File: config.mk
export PLATFORM = ihp-sg13g2
export DESIGN_NAME = trap_ctrl
export DESIGN_NICKNAME = d
export VERILOG_FILES = /design/src/rtl/trap_ctrl.sv
export SDC_FILE = /design/constraint.sdc
export NUM_CORES = 1
export LEC_CHECK = 0
export BUFFER_PORTS_ARGS = -buffer_cell sg13g2_buf_2
export CAP_MARGIN = 15
export CORE_MARGIN = 18
export CORE_UTILIZATION = 42
export DETAILED_ROUTE_END_ITERATION = 8
export PLACE_DENSITY = 0.82
export SKIP_CTS_REPAIR_TIMING = 1
export SLEW_MARGIN = 5
export SYNTH_ARGS = -nofsm -noshare
export SYNTH_HDL_FRONTEND = slang
export SYNTH_SLANG_ARGS = --single-unit
File: constraint.sdc
create_clock -name i_clk -period 1.7 [get_ports i_clk]
set_input_delay 0.085 -clock i_clk [delete_from_list [all_inputs] [get_ports i_clk]]
set_output_delay 0.085 -clock i_clk [all_outputs]
set_load 0.01 [all_outputs]
File: src/rtl/trap_ctrl.sv
// trap_ctrl: machine-mode trap sequencer at the commit stage.
// Selects exception / interrupt / MRET for the committing instruction.
// Owns the privilege mode and holds a ready/valid PC redirect to the front end.
//
// state       | meaning
// ------------+-----------------------------------------------------------
// ST_RUN      | commits are evaluated; trap/MRET strobes can fire
// ST_REDIRECT | redirect held valid with flush asserted, commits ignored
module trap_ctrl #(
    parameter int MXLEN = 32
) (
    input  logic             i_clk,
    input  logic             i_rst,
    input  logic             i_valid,
    input  logic [MXLEN-1:0] i_pc,
    input  logic             i_exc,
    input  logic [3:0]       i_exc_code,
    input  logic [MXLEN-1:0] i_exc_tval,
    input  logic             i_mret,
    input  logic             i_mstatus_mie,
    input  logic             i_mie_meie,
    input  logic             i_mie_mtie,
    input  logic             i_mip_meip,
    input  logic             i_mip_mtip,
    input  logic [1:0]       i_mstatus_mpp,
    input  logic [MXLEN-1:0] i_mtvec,
    input  logic [MXLEN-1:0] i_mepc,
    output logic             o_trap_req,
    output logic [MXLEN-1:0] o_trap_cause,
    output logic [MXLEN-1:0] o_trap_tval,
    output logic             o_trap_mret,
    output logic [1:0]       o_priv_mode,
    output logic             o_flush,
    output logic             o_redirect_valid,
    output logic [MXLEN-1:0] o_redirect_pc,
    input  logic             i_redirect_ready
);

    localparam logic [1:0] PRIV_U = 2'b00;
    localparam logic [1:0] PRIV_M = 2'b11;

    // Interrupt codes in mcause
    localparam logic [3:0] CODE_MEI     = 4'd11;
    localparam logic [3:0] CODE_MTI     = 4'd7;
    localparam logic [3:0] CODE_ILLEGAL = 4'd2;

    typedef enum logic {
        ST_RUN,
        ST_REDIRECT
    } state_t;

    state_t           state;
    logic             irq_en;
    logic             mei;
    logic             mti;
    logic             take_trap;
    logic             take_mret;
    logic             trap_int;
    logic [3:0]       trap_code;
    logic [MXLEN-1:0] trap_tval;
    logic [MXLEN-1:0] trap_base;
    logic [MXLEN-1:0] trap_target;
    logic [MXLEN-1:0] mret_target;
    logic [1:0]       mret_priv;

    // i_pc is recorded as mepc by the CSR file, not used here.
    logic unused_pc;
    assign unused_pc = ^i_pc;

    // Commit-event arbitration: interrupts first, then exception, then MRET.
    // Held off during reset so no strobe reaches the CSR file then.
    always_comb begin
        irq_en    = (o_priv_mode != PRIV_M) | i_mstatus_mie;
        mei       = i_mie_meie & i_mip_meip & irq_en;
        mti       = i_mie_mtie & i_mip_mtip & irq_en;
        take_trap = 1'b0;
        take_mret = 1'b0;
        trap_int  = 1'b0;
        trap_code = 4'd0;
        trap_tval = '0;
        if (state == ST_RUN && i_valid && !i_rst) begin
            if (mei) begin
                take_trap = 1'b1;
                trap_int  = 1'b1;
                trap_code = CODE_MEI;
            end else if (mti) begin
                take_trap = 1'b1;
                trap_int  = 1'b1;
                trap_code = CODE_MTI;
            end else if (i_exc) begin
                take_trap = 1'b1;
                trap_code = i_exc_code;
                trap_tval = i_exc_tval;
            end else if (i_mret && o_priv_mode != PRIV_M) begin
                // MRET from user mode is an illegal instruction
                take_trap = 1'b1;
                trap_code = CODE_ILLEGAL;
            end else if (i_mret) begin
                take_mret = 1'b1;
            end
        end
    end

    // Trap vector: vectored mode offsets interrupts by 4*code; reserved modes act as direct.
    always_comb begin
        trap_base   = {i_mtvec[MXLEN-1:2], 2'b00};
        trap_target = trap_base;
        if (i_mtvec[1:0] == 2'b01 && trap_int) begin
            trap_target = trap_base + {{(MXLEN-6){1'b0}}, trap_code, 2'b00};
        end
        mret_target = i_mepc & ~{{(MXLEN-1){1'b0}}, 1'b1};
        mret_priv   = (i_mstatus_mpp == PRIV_U) ? PRIV_U : PRIV_M;
    end

    assign o_trap_req   = take_trap;
    assign o_trap_mret  = take_mret;
    assign o_trap_cause = {trap_int, {(MXLEN-5){1'b0}}, trap_code};
    assign o_trap_tval  = trap_tval;
    assign o_flush      = take_trap | take_mret | (state == ST_REDIRECT);

    // Sequencer: latch redirect target and new privilege on an event, hold until accepted.
    always_ff @(posedge i_clk or posedge i_rst) begin
        if (i_rst) begin
            state            <= ST_RUN;
            o_priv_mode      <= PRIV_M;
            o_redirect_valid <= 1'b0;
            o_redirect_pc    <= '0;
        end else begin
            case (state)
                ST_RUN: begin
                    if (take_trap) begin
                        state            <= ST_REDIRECT;
                        o_priv_mode      <= PRIV_M;
                        o_redirect_valid <= 1'b1;
                        o_redirect_pc    <= trap_target;
                    end else if (take_mret) begin
                        state            <= ST_REDIRECT;
                        o_priv_mode      <= mret_priv;
                        o_redirect_valid <= 1'b1;
                        o_redirect_pc    <= mret_target;
                    end
                end
                ST_REDIRECT: begin
                    if (i_redirect_ready) begin
                        state            <= ST_RUN;
                        o_redirect_valid <= 1'b0;
                    end
                end
                default: begin
                    state            <= ST_RUN;
                    o_redirect_valid <= 1'b0;
                end
            endcase
        end
    end

endmodule

* After elaboration in Yosys (flattened, before gate mapping)
Index checks and enable logic that the tools add are counted.
** Storage, ports and cells
- Bits in registers :: 36
- Output and inout bits :: 102
- Logic and storage cells :: 63
** Operators by class
- $add $sub $neg :: 1
- Equality and inequality tests :: 4
- Mux-type cells :: 37
- Bitwise logic cells :: 8
- Reductions and logical operators :: 9
** Operators with widths (number)
- 32-bit two-way mux :: 7
- 32-bit by 6-bit adder with 32-bit output :: 1
- 1-bit two-way mux :: 20
- 4-bit two-way mux :: 4
- 2-bit two-way mux :: 4
- 1-bit AND :: 4
- 1-bit logical AND :: 4
- 2-bit inequality test (second input constant) :: 2
- 1-bit one-hot mux with 2 select lines :: 2
- 2-bit AND reduction :: 2
- 3-bit inequality test (second input constant) :: 1
- 1-bit bitwise OR :: 3
- 2-bit by 1-bit == test with 1-bit output (second input constant) :: 1
- 2-bit logical NOT :: 1
- 2-bit nonzero test :: 1
- 1-bit logical NOT :: 1
- 1-bit inverter :: 1

* Longest topological paths before layout
Gate-level depths: netlist of the first run.
- Depth after elaboration :: 10
- Gate-level depth with buffers :: 9
- Gate-level depth less buffers :: 8

* Worst setup path before layout of the first run
No wires, ideal clock.
- Kind :: flip-flop to flip-flop
- Start point :: reg o_priv_mode[0]
- End point :: reg o_redirect_pc[23]
- Data arrival time :: 1.285 ns
- Path slack :: 0.289 ns
- Stages on the path, launching flop included :: 10
- Path buffers :: 2
- Clock period less this slack :: 1.411 ns
- Cells stage by stage :: dfrbpq_1 > or2_1 > and3_1 > buf_2 > or2_1 > a221oi_1 > buf_2 > nor4_2 > a21o_1 > nand3_1
** Between the ends
- Word-level cells in the longest chain between the ends :: 10
** RTL lines
- start, declared :: RTL line 32 : output logic [1:0] o_priv_mode,
- start signal, assigned :: RTL line 138 : o_priv_mode <= mret_priv;
- 2-bit inequality test (*) :: RTL line 73, 94
- 1-bit logical AND :: RTL line 94 : end else if (i_mret && o_priv_mode != PRIV_M) begin
- 2-bit two-way mux :: RTL line 94
- 4-bit two-way mux :: RTL line 90 : end else if (i_exc) begin
- 4-bit two-way mux :: RTL line 86 : end else if (mti) begin
- 4-bit two-way mux :: RTL line 82 : if (mei) begin
- 4-bit two-way mux :: RTL line 81 : if (state == ST_RUN && i_valid && !i_rst) begin
- 32-bit by 6-bit adder with 32-bit output :: RTL line 109 : trap_target = trap_base + {{(MXLEN-6){1'b0}}, trap_code, 2'b00};
- 32-bit two-way mux :: RTL line 108 : if (i_mtvec[1:0] == 2'b01 && trap_int) begin
- 32-bit two-way mux :: RTL line 131 : if (take_trap) begin
- end signal, assigned :: RTL line 135 : o_redirect_pc <= trap_target;
- end signal, assigned :: RTL line 140 : o_redirect_pc <= mret_target;
- end, declared :: RTL line 35 : output logic [MXLEN-1:0] o_redirect_pc,
Mark *: on every way between the ends. The rest lies on a longest branch, timed or not.
A chain may end at the register's enable or synchronous reset.

* Worst setup path in the final report of the first run
- Start point :: reg o_priv_mode[0]
- End point :: reg o_redirect_pc[16]
The elaborated chain is that of the path after synthesis.

==> impl_metrics.yaml, run 1 <==
synth:
  syn_area_per_cell_um2: 13.5
  ys_seq_area_share_pct: 34.1
  ys_seq_elements: 34
  netlist_instances: 361
  synth_area_leaders: "dfrbpq_1 34%, and2_1 8.2%, xnor2_1 7.1%"
  yosys_most_used_dff: "dfrbpq_1"
  ys_warn_count: 1
  synth_top_area_share_pct: 34.1
  yosys-top-cells-count: "44 x and2_1, 44 x buf_1, 34 x dfrbpq_1"
  yosys.area.top_type: "dfrbpq_1"
  synth_area_mm2: 0.00489
  ys_types: 33
critical_path:
  arrival_ns: 1.63
  critPathBufInv: 3
  cpLargestDelayFamily: "compound AO/OA/AOI/OAI gates"
  crit_chain: "or2_1 > buf_1 > a21oi_2 > or2_1 > a221oi_1 > buf_8 > buf_2 > nor3_2 > a21oi_1 > a221oi_1"
  crit_path_start: "o_priv_mode[0]"
  cp_slowest_stage_delay_ns: 0.21
  worstPathMaxFanout: 8
  cp_data_required_time_ns: 1.77
  worst-setup-path-type: "reg -> reg"
  cp_slowest_cell: "dfrbpq_2"
  crit_path_end_kind: "flop"
  reg2reg_from: "o_priv_mode[0]"
  crit_path_start_kind: "flop"
global_routing:
  grt_max_degree: 9
  grt_pass1_wl_mm: 22.5
  first_global_vias: 3205
  grt_antenna_before_repair: 0
  grt_overflow: 0
  grt.total_usage_pct: 9.92
pwr:
  power_density_mw_per_mm2: 381
  p_leak_uw: 0.310
  irDropWorstVdd_mv: 4.32
flow_run:
  maxCapViolations: 0
sta:
  setup_slack_ns: 0.138
  drv_fanout: 0
  period_share_pct: 91.9
  maxSlewViolCount: 0
  slew_headroom_pct: 84.2
  fin_crit_ns: 1.56
  tightest_slew_ns: 0.396
  setup_viol: 0
  final-hold-violation-count: 0
  fmax_ghz: 0.640
  hold_slack_ns: 0.0224
  clock-skew-final_ns: 0.00762
outcome:
  outcome: "completed"
clock_tree:
  clock_latency_ns: 0.23
  cts_buffers: 9
  clk_pin_slew_ns: 0.05
  clock_tree.root_cell: "buf_4"
  clk_path_buf_depth: 2
  clock-sinks: 34
  cts_tree: "done"
  htreeDepth: 3
layout:
  final_layout_size_suffix_gt1_share_pct: 37.5
  fin_area_mm2: 0.00691
  nNetsFinal: 720
  syn_to_final_growth_pct: 41.4
  utilization_pct: 60.8
  diodes: 0
drt:
  dr.first_iter.drc_count: 283
  drt-pass1-iter-count: 4
  final_antenna_net_count: 0
  drt-wirelength-per-cell_um: 27.4
  route.detailed.drc: 0
  vias_per_cell: 5.50
  wl_mm: 15.9
  num_vias: 3183
worst_hold_path:
  min-delay-start: "i_redirect_ready"
  hp-class: "in -> reg"
placement:
  gp_congestion: 0.557
  place_ws_ns: 0.0853
  postPlaceCellArea_mm2: 0.00667
  hpwl_mm: 13.5
  io_buffers: 185
floorplanning:
  chipWidth_um: 144
  die_area_mm2: 0.0207
  die_h_um: 144
  coreArea_mm2: 0.0114
  io_pins: 247
  rows: 28
  taps: 0
  start_util_pct: 43.0
==> worst paths after layout <==
path	endpoint	slack (ns)	depth (start not counted)
worst max-delay path	o_redirect_pc[16]	0.14	10
worst min-delay path	state	0.02	2
worst max register to register	o_redirect_pc[16]	0.14	10
worst min register to register	o_redirect_valid	0.32	1
max in group asynchronous	o_redirect_pc[28]	1.03	4
min in group asynchronous	o_priv_mode[0]	0.18	2
==> metal layers <==
layer   GRT usage, %  vias up  wire, µm
Metal1             -     1643         -
Metal2          24.7     1447      7950
Metal3          16.0       93      7270
Metal4             0        0       672
Metal5             0        -         0
==> flip-flops by register name, indices dropped and copies added (netlist names) <==
signal / count
o_redirect_pc: 31
o_priv_mode: 1
o_redirect_valid: 1
state: 1
==> report_power, final <==
| group | switching [µW] | internal [µW] |
|---|---|---|
| registers | 73.6 | 1350 |
| clock network | 211 | 205 |
| logic | 409 | 384 |
==> area by class of cell <==
class | instances | area (µm²)
clock buffers | 9 | 131
clock inverters | 6 | 32.7
fillers | 680 | 4470
inverters | 16 | 88.9
multi-input cells | 260 | 2750
flip-flops and latches | 34 | 1670
tie cells | 28 | 203
repair buffers | 226 | 2040
==> kinds of logic after synthesis <==
kind of cell	after synthesis	share of synthesized area (%)
XOR/XNOR	24	7.13
AND/OR/NAND/NOR	157	30.2
buffers and inverters	66	9.83
flip-flops	34	34.1
AO/OA/AOI/OAI	67	14.2
other	1	0.148
multiplexers	12	4.45
==> stage by stage <==
stage | instances | TNS (ns) | total power (µW)
final | 579 | 0 | 2630
after global routing | 579 | -0.000798 | 2770
after CTS | 573 | 0 | 2620
after detailed placement | 558 | 0 | 2210
after global placement | 558 | 0 | 2180
after floorplan | 388 | 0 | 1820
==> worst reg2reg max path: stages, from the launching register on <==
cell      delay, ns
dfrbpq_2       0.21
or2_1          0.13
buf_1          0.09
a21oi_2        0.12
or2_1          0.13
a221oi_1       0.11
buf_8          0.12
buf_2          0.10
nor3_2         0.18
a21oi_1        0.11
a221oi_1       0.12
==> cell usage in the layout (no fill, tap or decap), drive strengths merged <==
cell type and instances:
and4 2, or3 1, nor4 11, mux2 12
tielo 28, a221oi 7, a21o 4, nand3b 1
nor2 23, nand4 6, a21oi 17, nand2b 6
dfrbpq 34, o21ai 24, buf 235, or2 5
and3 6, inv 22, xnor2 24, nor3 17
nand3 12, nor2b 2, and2 44, nand2 21
a22oi 15
Power figures use the tool's default switching activity.
==> inputs of run 2 (changes only) <==
Settings changed: CORE_MARGIN 18 to not set, RECOVER_POWER set to 25.
==> run 2 against run 1 <==
Against the previous run:
- via count about the same
- critical endpoint is now o_redirect_pc[26]
- non-clock buffer count up 1
- combinational power fell by 1%
- global-route usage shrank 0.13 points
==> impl_metrics.yaml, run 2 (same netlist as run 1, synthesis figures left out) <==
sta:
  clock-skew-final_ns: 0.00628
  fmax_ghz: 0.638
  period_share_pct: 92.2
  fin_crit_ns: 1.57
  slew_headroom_pct: 83.0
  tightest_slew_ns: 0.427
  final-hold-violation-count: 0
  maxSlewViolCount: 0
  drv_fanout: 0
  setup_viol: 0
critical_path:
  cpLargestDelayFamily: "simple AND/OR/NAND/NOR gates"
  r2r_setup_slack_ns: 0.13
  crit_chain: "or2_1 > and3_1 > buf_1 > o21ai_1 > a221oi_1 > buf_8 > buf_2 > nor4_1 > xnor2_1 > o21ai_1"
  worst-setup-path-type: "reg -> reg"
  critPathBufInv: 3
  r2r-end: "o_redirect_pc[26]"
  cp-endpoint: "o_redirect_pc[26]"
  crit_path_start: "o_priv_mode[0]"
  rr_worst_depth: 10
  crit_path_start_kind: "flop"
  reg2reg_from: "o_priv_mode[0]"
  cp_slowest_stage_delay_ns: 0.22
  worstPathMaxFanout: 6
  crit_cells: 10
  crit_path_end_kind: "flop"
  arrival_ns: 1.68
  crit_top_cell: "o21ai_1"
  cp_slowest_cell: "nor4_1"
  cp_data_required_time_ns: 1.81
drt:
  num_vias: 3186
  route.detailed.drc: 0
  drt-pass1-iter-count: 4
  dr.first_iter.drc_count: 162
  drt-wirelength-per-cell_um: 26.3
  vias_per_cell: 5.49
  final_antenna_net_count: 0
  wl_mm: 15.3
layout:
  top_register: "o_redirect_pc"
  diodes: 0
  nFillCells: 670
  syn_to_final_growth_pct: 41.1
  mostFrequentLayoutCell: "buf_2"
  final_layout_size_suffix_gt1_share_pct: 35.3
  fin_area_mm2: 0.00690
  largest_reg_flops: 31
  utilization_pct: 60.6
  final_cell_mix: "181 x buf_2, 44 x and2_1, 41 x buf_1, 34 x dfrbpq_1, 28 x tielo"
  nNetsFinal: 721
pwr:
  power_frac_clock_pct: 15.7
  swShare_pct: 26.0
  switching_power_uw: 678
  comb_power_share_pct: 30.0
  p_seq_share_pct: 54.3
  p_leak_uw: 0.314
  irDropWorstVdd_mv: 4.02
  power_density_mw_per_mm2: 378
  intPower_uw: 1930
floorplanning:
  io_pins: 247
  start_util_pct: 43.0
  taps: 0
  die_area_mm2: 0.0204
  chipWidth_um: 143
  coreArea_mm2: 0.0114
  rows: 28
  die_h_um: 143
placement:
  hpwl_mm: 13.2
  io_buffers: 185
  postPlaceCellArea_mm2: 0.00669
  gp_congestion: 0.545
outcome:
  outcome: "completed"
global_routing:
  grt_pass1_wl_mm: 22.1
  grt.total_usage_pct: 9.79
  grt_antenna_before_repair: 0
  grt_overflow: 0
  grt_max_degree: 9
  first_global_vias: 3213
clock_tree:
  cts_tree: "done"
  clock_tree.root_cell: "buf_4"
  clock-sinks: 34
  clk_path_buf_depth: 2
  clock_latency_ns: 0.23
  cts_buffers: 9
  clk_pin_slew_ns: 0.04
  htreeDepth: 3
worst_hold_path:
  hold_depth: 3
  hp-class: "in -> reg"
flow_run:
  maxCapViolations: 0
[run 2: power by group through the flow]
stage | Combinational (µW) | Clock, µW | Sequential, µW
6_report | 783 | 409 | 1420
5_1_grt | 859 | 456 | 1430
4_1_cts | 784 | 418 | 1420
3_5_place_dp | 780 | 0 | 1430
3_3_place_gp | 763 | 0 | 1420
2_1_floorplan | 349 | 0 | 1470
[run 2: layout make-up]
class,instances,area (µm²),share of cell area (%)
multi-input cells,260,2750,39.8
clock inverters,6,32.7,0.473
inverters,16,87.1,1.26
repair buffers,227,2030,29.5
clock buffers,9,131,1.89
flip-flops and latches,34,1670,24.1
tie cells,28,203,2.95
[run 2: worst register-to-register path: cells and delay by family (launching register included)]
kind	cells	stage delay [ns]
buf+inv	3	0.32
simple gates	3	0.48
flops	1	0.20
compound gates	3	0.30
xor+xnor	1	0.15
[run 2: per-stage QoR]
step	setup WS [ns]	TNS [ns]	instances	hold slack, ns	power [µW]
after floorplan	0.289	0	388	0.159	1820
after global placement	0.121	0	560	0.240	2180
after detailed placement	0.0480	0	560	0.245	2210
after CTS	0.0203	0	575	-0.000249	2620
after global routing	-0.0260	-0.0477	580	0.00743	2750
final	0.133	0	580	0.0273	2610
[run 2: metal layers]
| layer | vias up | routed length (µm) | GRT usage [%] |
|---|---|---|---|
| Metal1 | 1650 | - | - |
| Metal2 | 1446 | 7870 | 24.5 |
| Metal3 | 90 | 6930 | 15.7 |
| Metal4 | 0 | 456 | 0 |
| Metal5 | - | 0 | 0 |
[run 2: worst min-delay path by stage]
stage	endpoint	startpoint
floorplan	state	i_redirect_ready
global placement	state	i_redirect_ready
detailed placement	state	i_redirect_ready
CTS	state	i_redirect_ready
global route	o_redirect_pc[1]	i_mepc[1]
finish	o_redirect_pc[1]	i_mepc[1]
==> inputs of run 3 (changes only) <==
Settings changed: CORE_ASPECT_RATIO set to 0.7.
==> run 3 against run 2 <==
Against the previous run:
- utilization increased by 0.38 points
- first-iteration DRC count increased by 20%
- maximum frequency decreased by 2.3%
- wire length increased by 4.4%
- sequential share of layout area increased by 0.27 points
- clock power about the same
- clock skew decreased by 0.0022 ns
- setup slack got worse by 0.036 ns
- largest cell class unchanged
- largest power group unchanged
- highest routed layer unchanged
==> impl_metrics.yaml, run 3 (same netlist as run 1, synthesis figures left out) <==
pwr:
  p_seq_share_pct: 54.7
  irDropWorstVdd_mv: 4.61
  power_frac_clock_pct: 15.8
  comb_power_share_pct: 29.5
  total_power_uw: 2600
  power_density_mw_per_mm2: 381
  switching_power_uw: 680
  p_leak_uw: 0.305
  swShare_pct: 26.2
  intPower_uw: 1920
clock_tree:
  cts_tree: "done"
  clock_tree.root_cell: "buf_4"
  clock_latency_ns: 0.22
  clk_pin_slew_ns: 0.04
  clock-sinks: 34
  cts_buffers: 9
  clk_path_buf_depth: 2
  htreeDepth: 3
drt:
  num_vias: 3140
  drt-wirelength-per-cell_um: 27.6
  wl_mm: 15.9
  dr_wl_metal4_um: 389
  vias_per_cell: 5.44
  wl_metal2_mm: 8.57
  drt-pass1-iter-count: 4
  dr.first_iter.drc_count: 194
  wl_metal3_mm: 6.97
  route.detailed.drc: 0
  final_antenna_net_count: 0
critical_path:
  worst-setup-path-type: "reg -> reg"
  crit_chain: "or2_1 > and3_1 > or2_1 > a221oi_1 > buf_8 > buf_2 > nor4_1 > xnor2_1 > a21oi_1"
  crit_path_end_kind: "flop"
  critPathBufInv: 2
  arrival_ns: 1.70
  cpLargestDelayFamily: "simple AND/OR/NAND/NOR gates"
  crit_top_cell: "or2_1"
  crit_path_start_kind: "flop"
  cp_slowest_cell: "dfrbpq_1"
  cp_slowest_stage_delay_ns: 0.21
  cp_data_required_time_ns: 1.79
  worstPathMaxFanout: 8
floorplanning:
  io_pins: 247
  die_h_um: 125
  chipWidth_um: 164
  taps: 0
  start_util_pct: 43.7
  coreArea_mm2: 0.0112
  rows: 23
  die_area_mm2: 0.0205
layout:
  diodes: 0
  mostFrequentLayoutCell: "buf_2"
  largest_reg_flops: 31
  fin_area_mm2: 0.00682
  top_register: "o_redirect_pc"
  syn_to_final_growth_pct: 39.5
  final_cell_mix: "179 x buf_2, 44 x and2_1, 44 x buf_1, 34 x dfrbpq_1, 28 x tielo"
  final_layout_size_suffix_gt1_share_pct: 34.5
  nNetsFinal: 718
sta:
  slew_headroom_pct: 84.3
  fmax_ghz: 0.624
  rsz0062_at_grt: "false"
  tightest_slew_ns: 0.394
  fin_crit_ns: 1.60
  maxSlewViolCount: 0
  setup_viol: 0
  final-hold-violation-count: 0
  drv_fanout: 0
  clock-skew-final_ns: 0.00404
  period_share_pct: 94.3
placement:
  gp_congestion: 0.572
  io_buffers: 185
  postPlaceCellArea_mm2: 0.00667
  hpwl_mm: 13.7
global_routing:
  grt_pass1_wl_mm: 23.1
  grt_max_degree: 9
  grt_antenna_before_repair: 0
  grt.total_usage_pct: 10.1
  first_global_vias: 3250
  grt_overflow: 0
worst_hold_path:
  hp-class: "in -> reg"
outcome:
  outcome: "completed"
flow_run:
  maxCapViolations: 0
-- run 3: cell count changes in the layout (fill, tap and decap cells not counted), sizes merged --
| cell | previous run | this run |
|---|---|---|
| buf | 235 | 233 |
| dlygate4sd3 | 1 | 0 |
-- run 3: power by group through the flow --
| stage | Combinational, µW | Sequential, µW | Clock, µW |
|---|---|---|---|
| 6_report | 767 | 1420 | 410 |
| 3_3_place_gp | 751 | 1430 | 0 |
| 3_5_place_dp | 776 | 1430 | 0 |
| 4_1_cts | 778 | 1420 | 417 |
| 5_1_grt | 843 | 1440 | 454 |
| 2_1_floorplan | 349 | 1470 | 0 |
-- run 3: path summary, 6_finish.rpt --
path                                   from                to  slack [ns]  depth (start not counted)
hold / removal             i_redirect_ready             state       0.009                          2
max in group asynchronous             i_rst  o_redirect_pc[4]        0.97                          5
setup / recovery             o_priv_mode[0]  o_redirect_pc[9]         0.1                          9
min in group asynchronous             i_rst             state        0.10                          2
hold reg to reg                       state  o_redirect_valid        0.30                          1
setup reg to reg             o_priv_mode[0]  o_redirect_pc[9]         0.1                          9
-- run 3: final cells by class --
type                            instances  area (µm²)
Clock buffer                            9         131
Clock inverter                          6        32.7
Fill cell                             663        4360
Inverter                               16        87.1
Multi-Input combinational cell        260        2740
Sequential cell                        34        1670
Tie cell                               28         203
Timing Repair Buffer                  224        1970
-- run 3: worst reg2reg max path, stage delays in order, from the launching register on --
cell and delay, ns:
dfrbpq_1 0.21, or2_1 0.13, and3_1 0.20, or2_1 0.13, a221oi_1 0.13, buf_8 0.12, buf_2 0.11, nor4_1 0.20
xnor2_1 0.15, a21oi_1 0.09
-- run 3: layer usage --
layer,share of wire [%],GRT usage [%],vias to the layer above
Metal1,-,-,1634
Metal5,0,0,-
Metal4,2.4,0.199,0
Metal2,54,24.8,1429
Metal3,44,16.1,77
-- run 3: stage by stage --
stage	cells	hold WS [ns]	worst slack (ns)	util (%)	TNS [ns]
5_1_grt	577	0.00504	0.00180	61.0	0
3_5_place_dp	561	0.229	-0.0202	59.7	-0.0676
4_1_cts	576	0.00401	0.0385	61.1	0
6_report	577	0.00902	0.0966	61.0	0
2_1_floorplan	388	0.159	0.289	-	0
3_3_place_gp	561	0.241	0.115	59.7	0
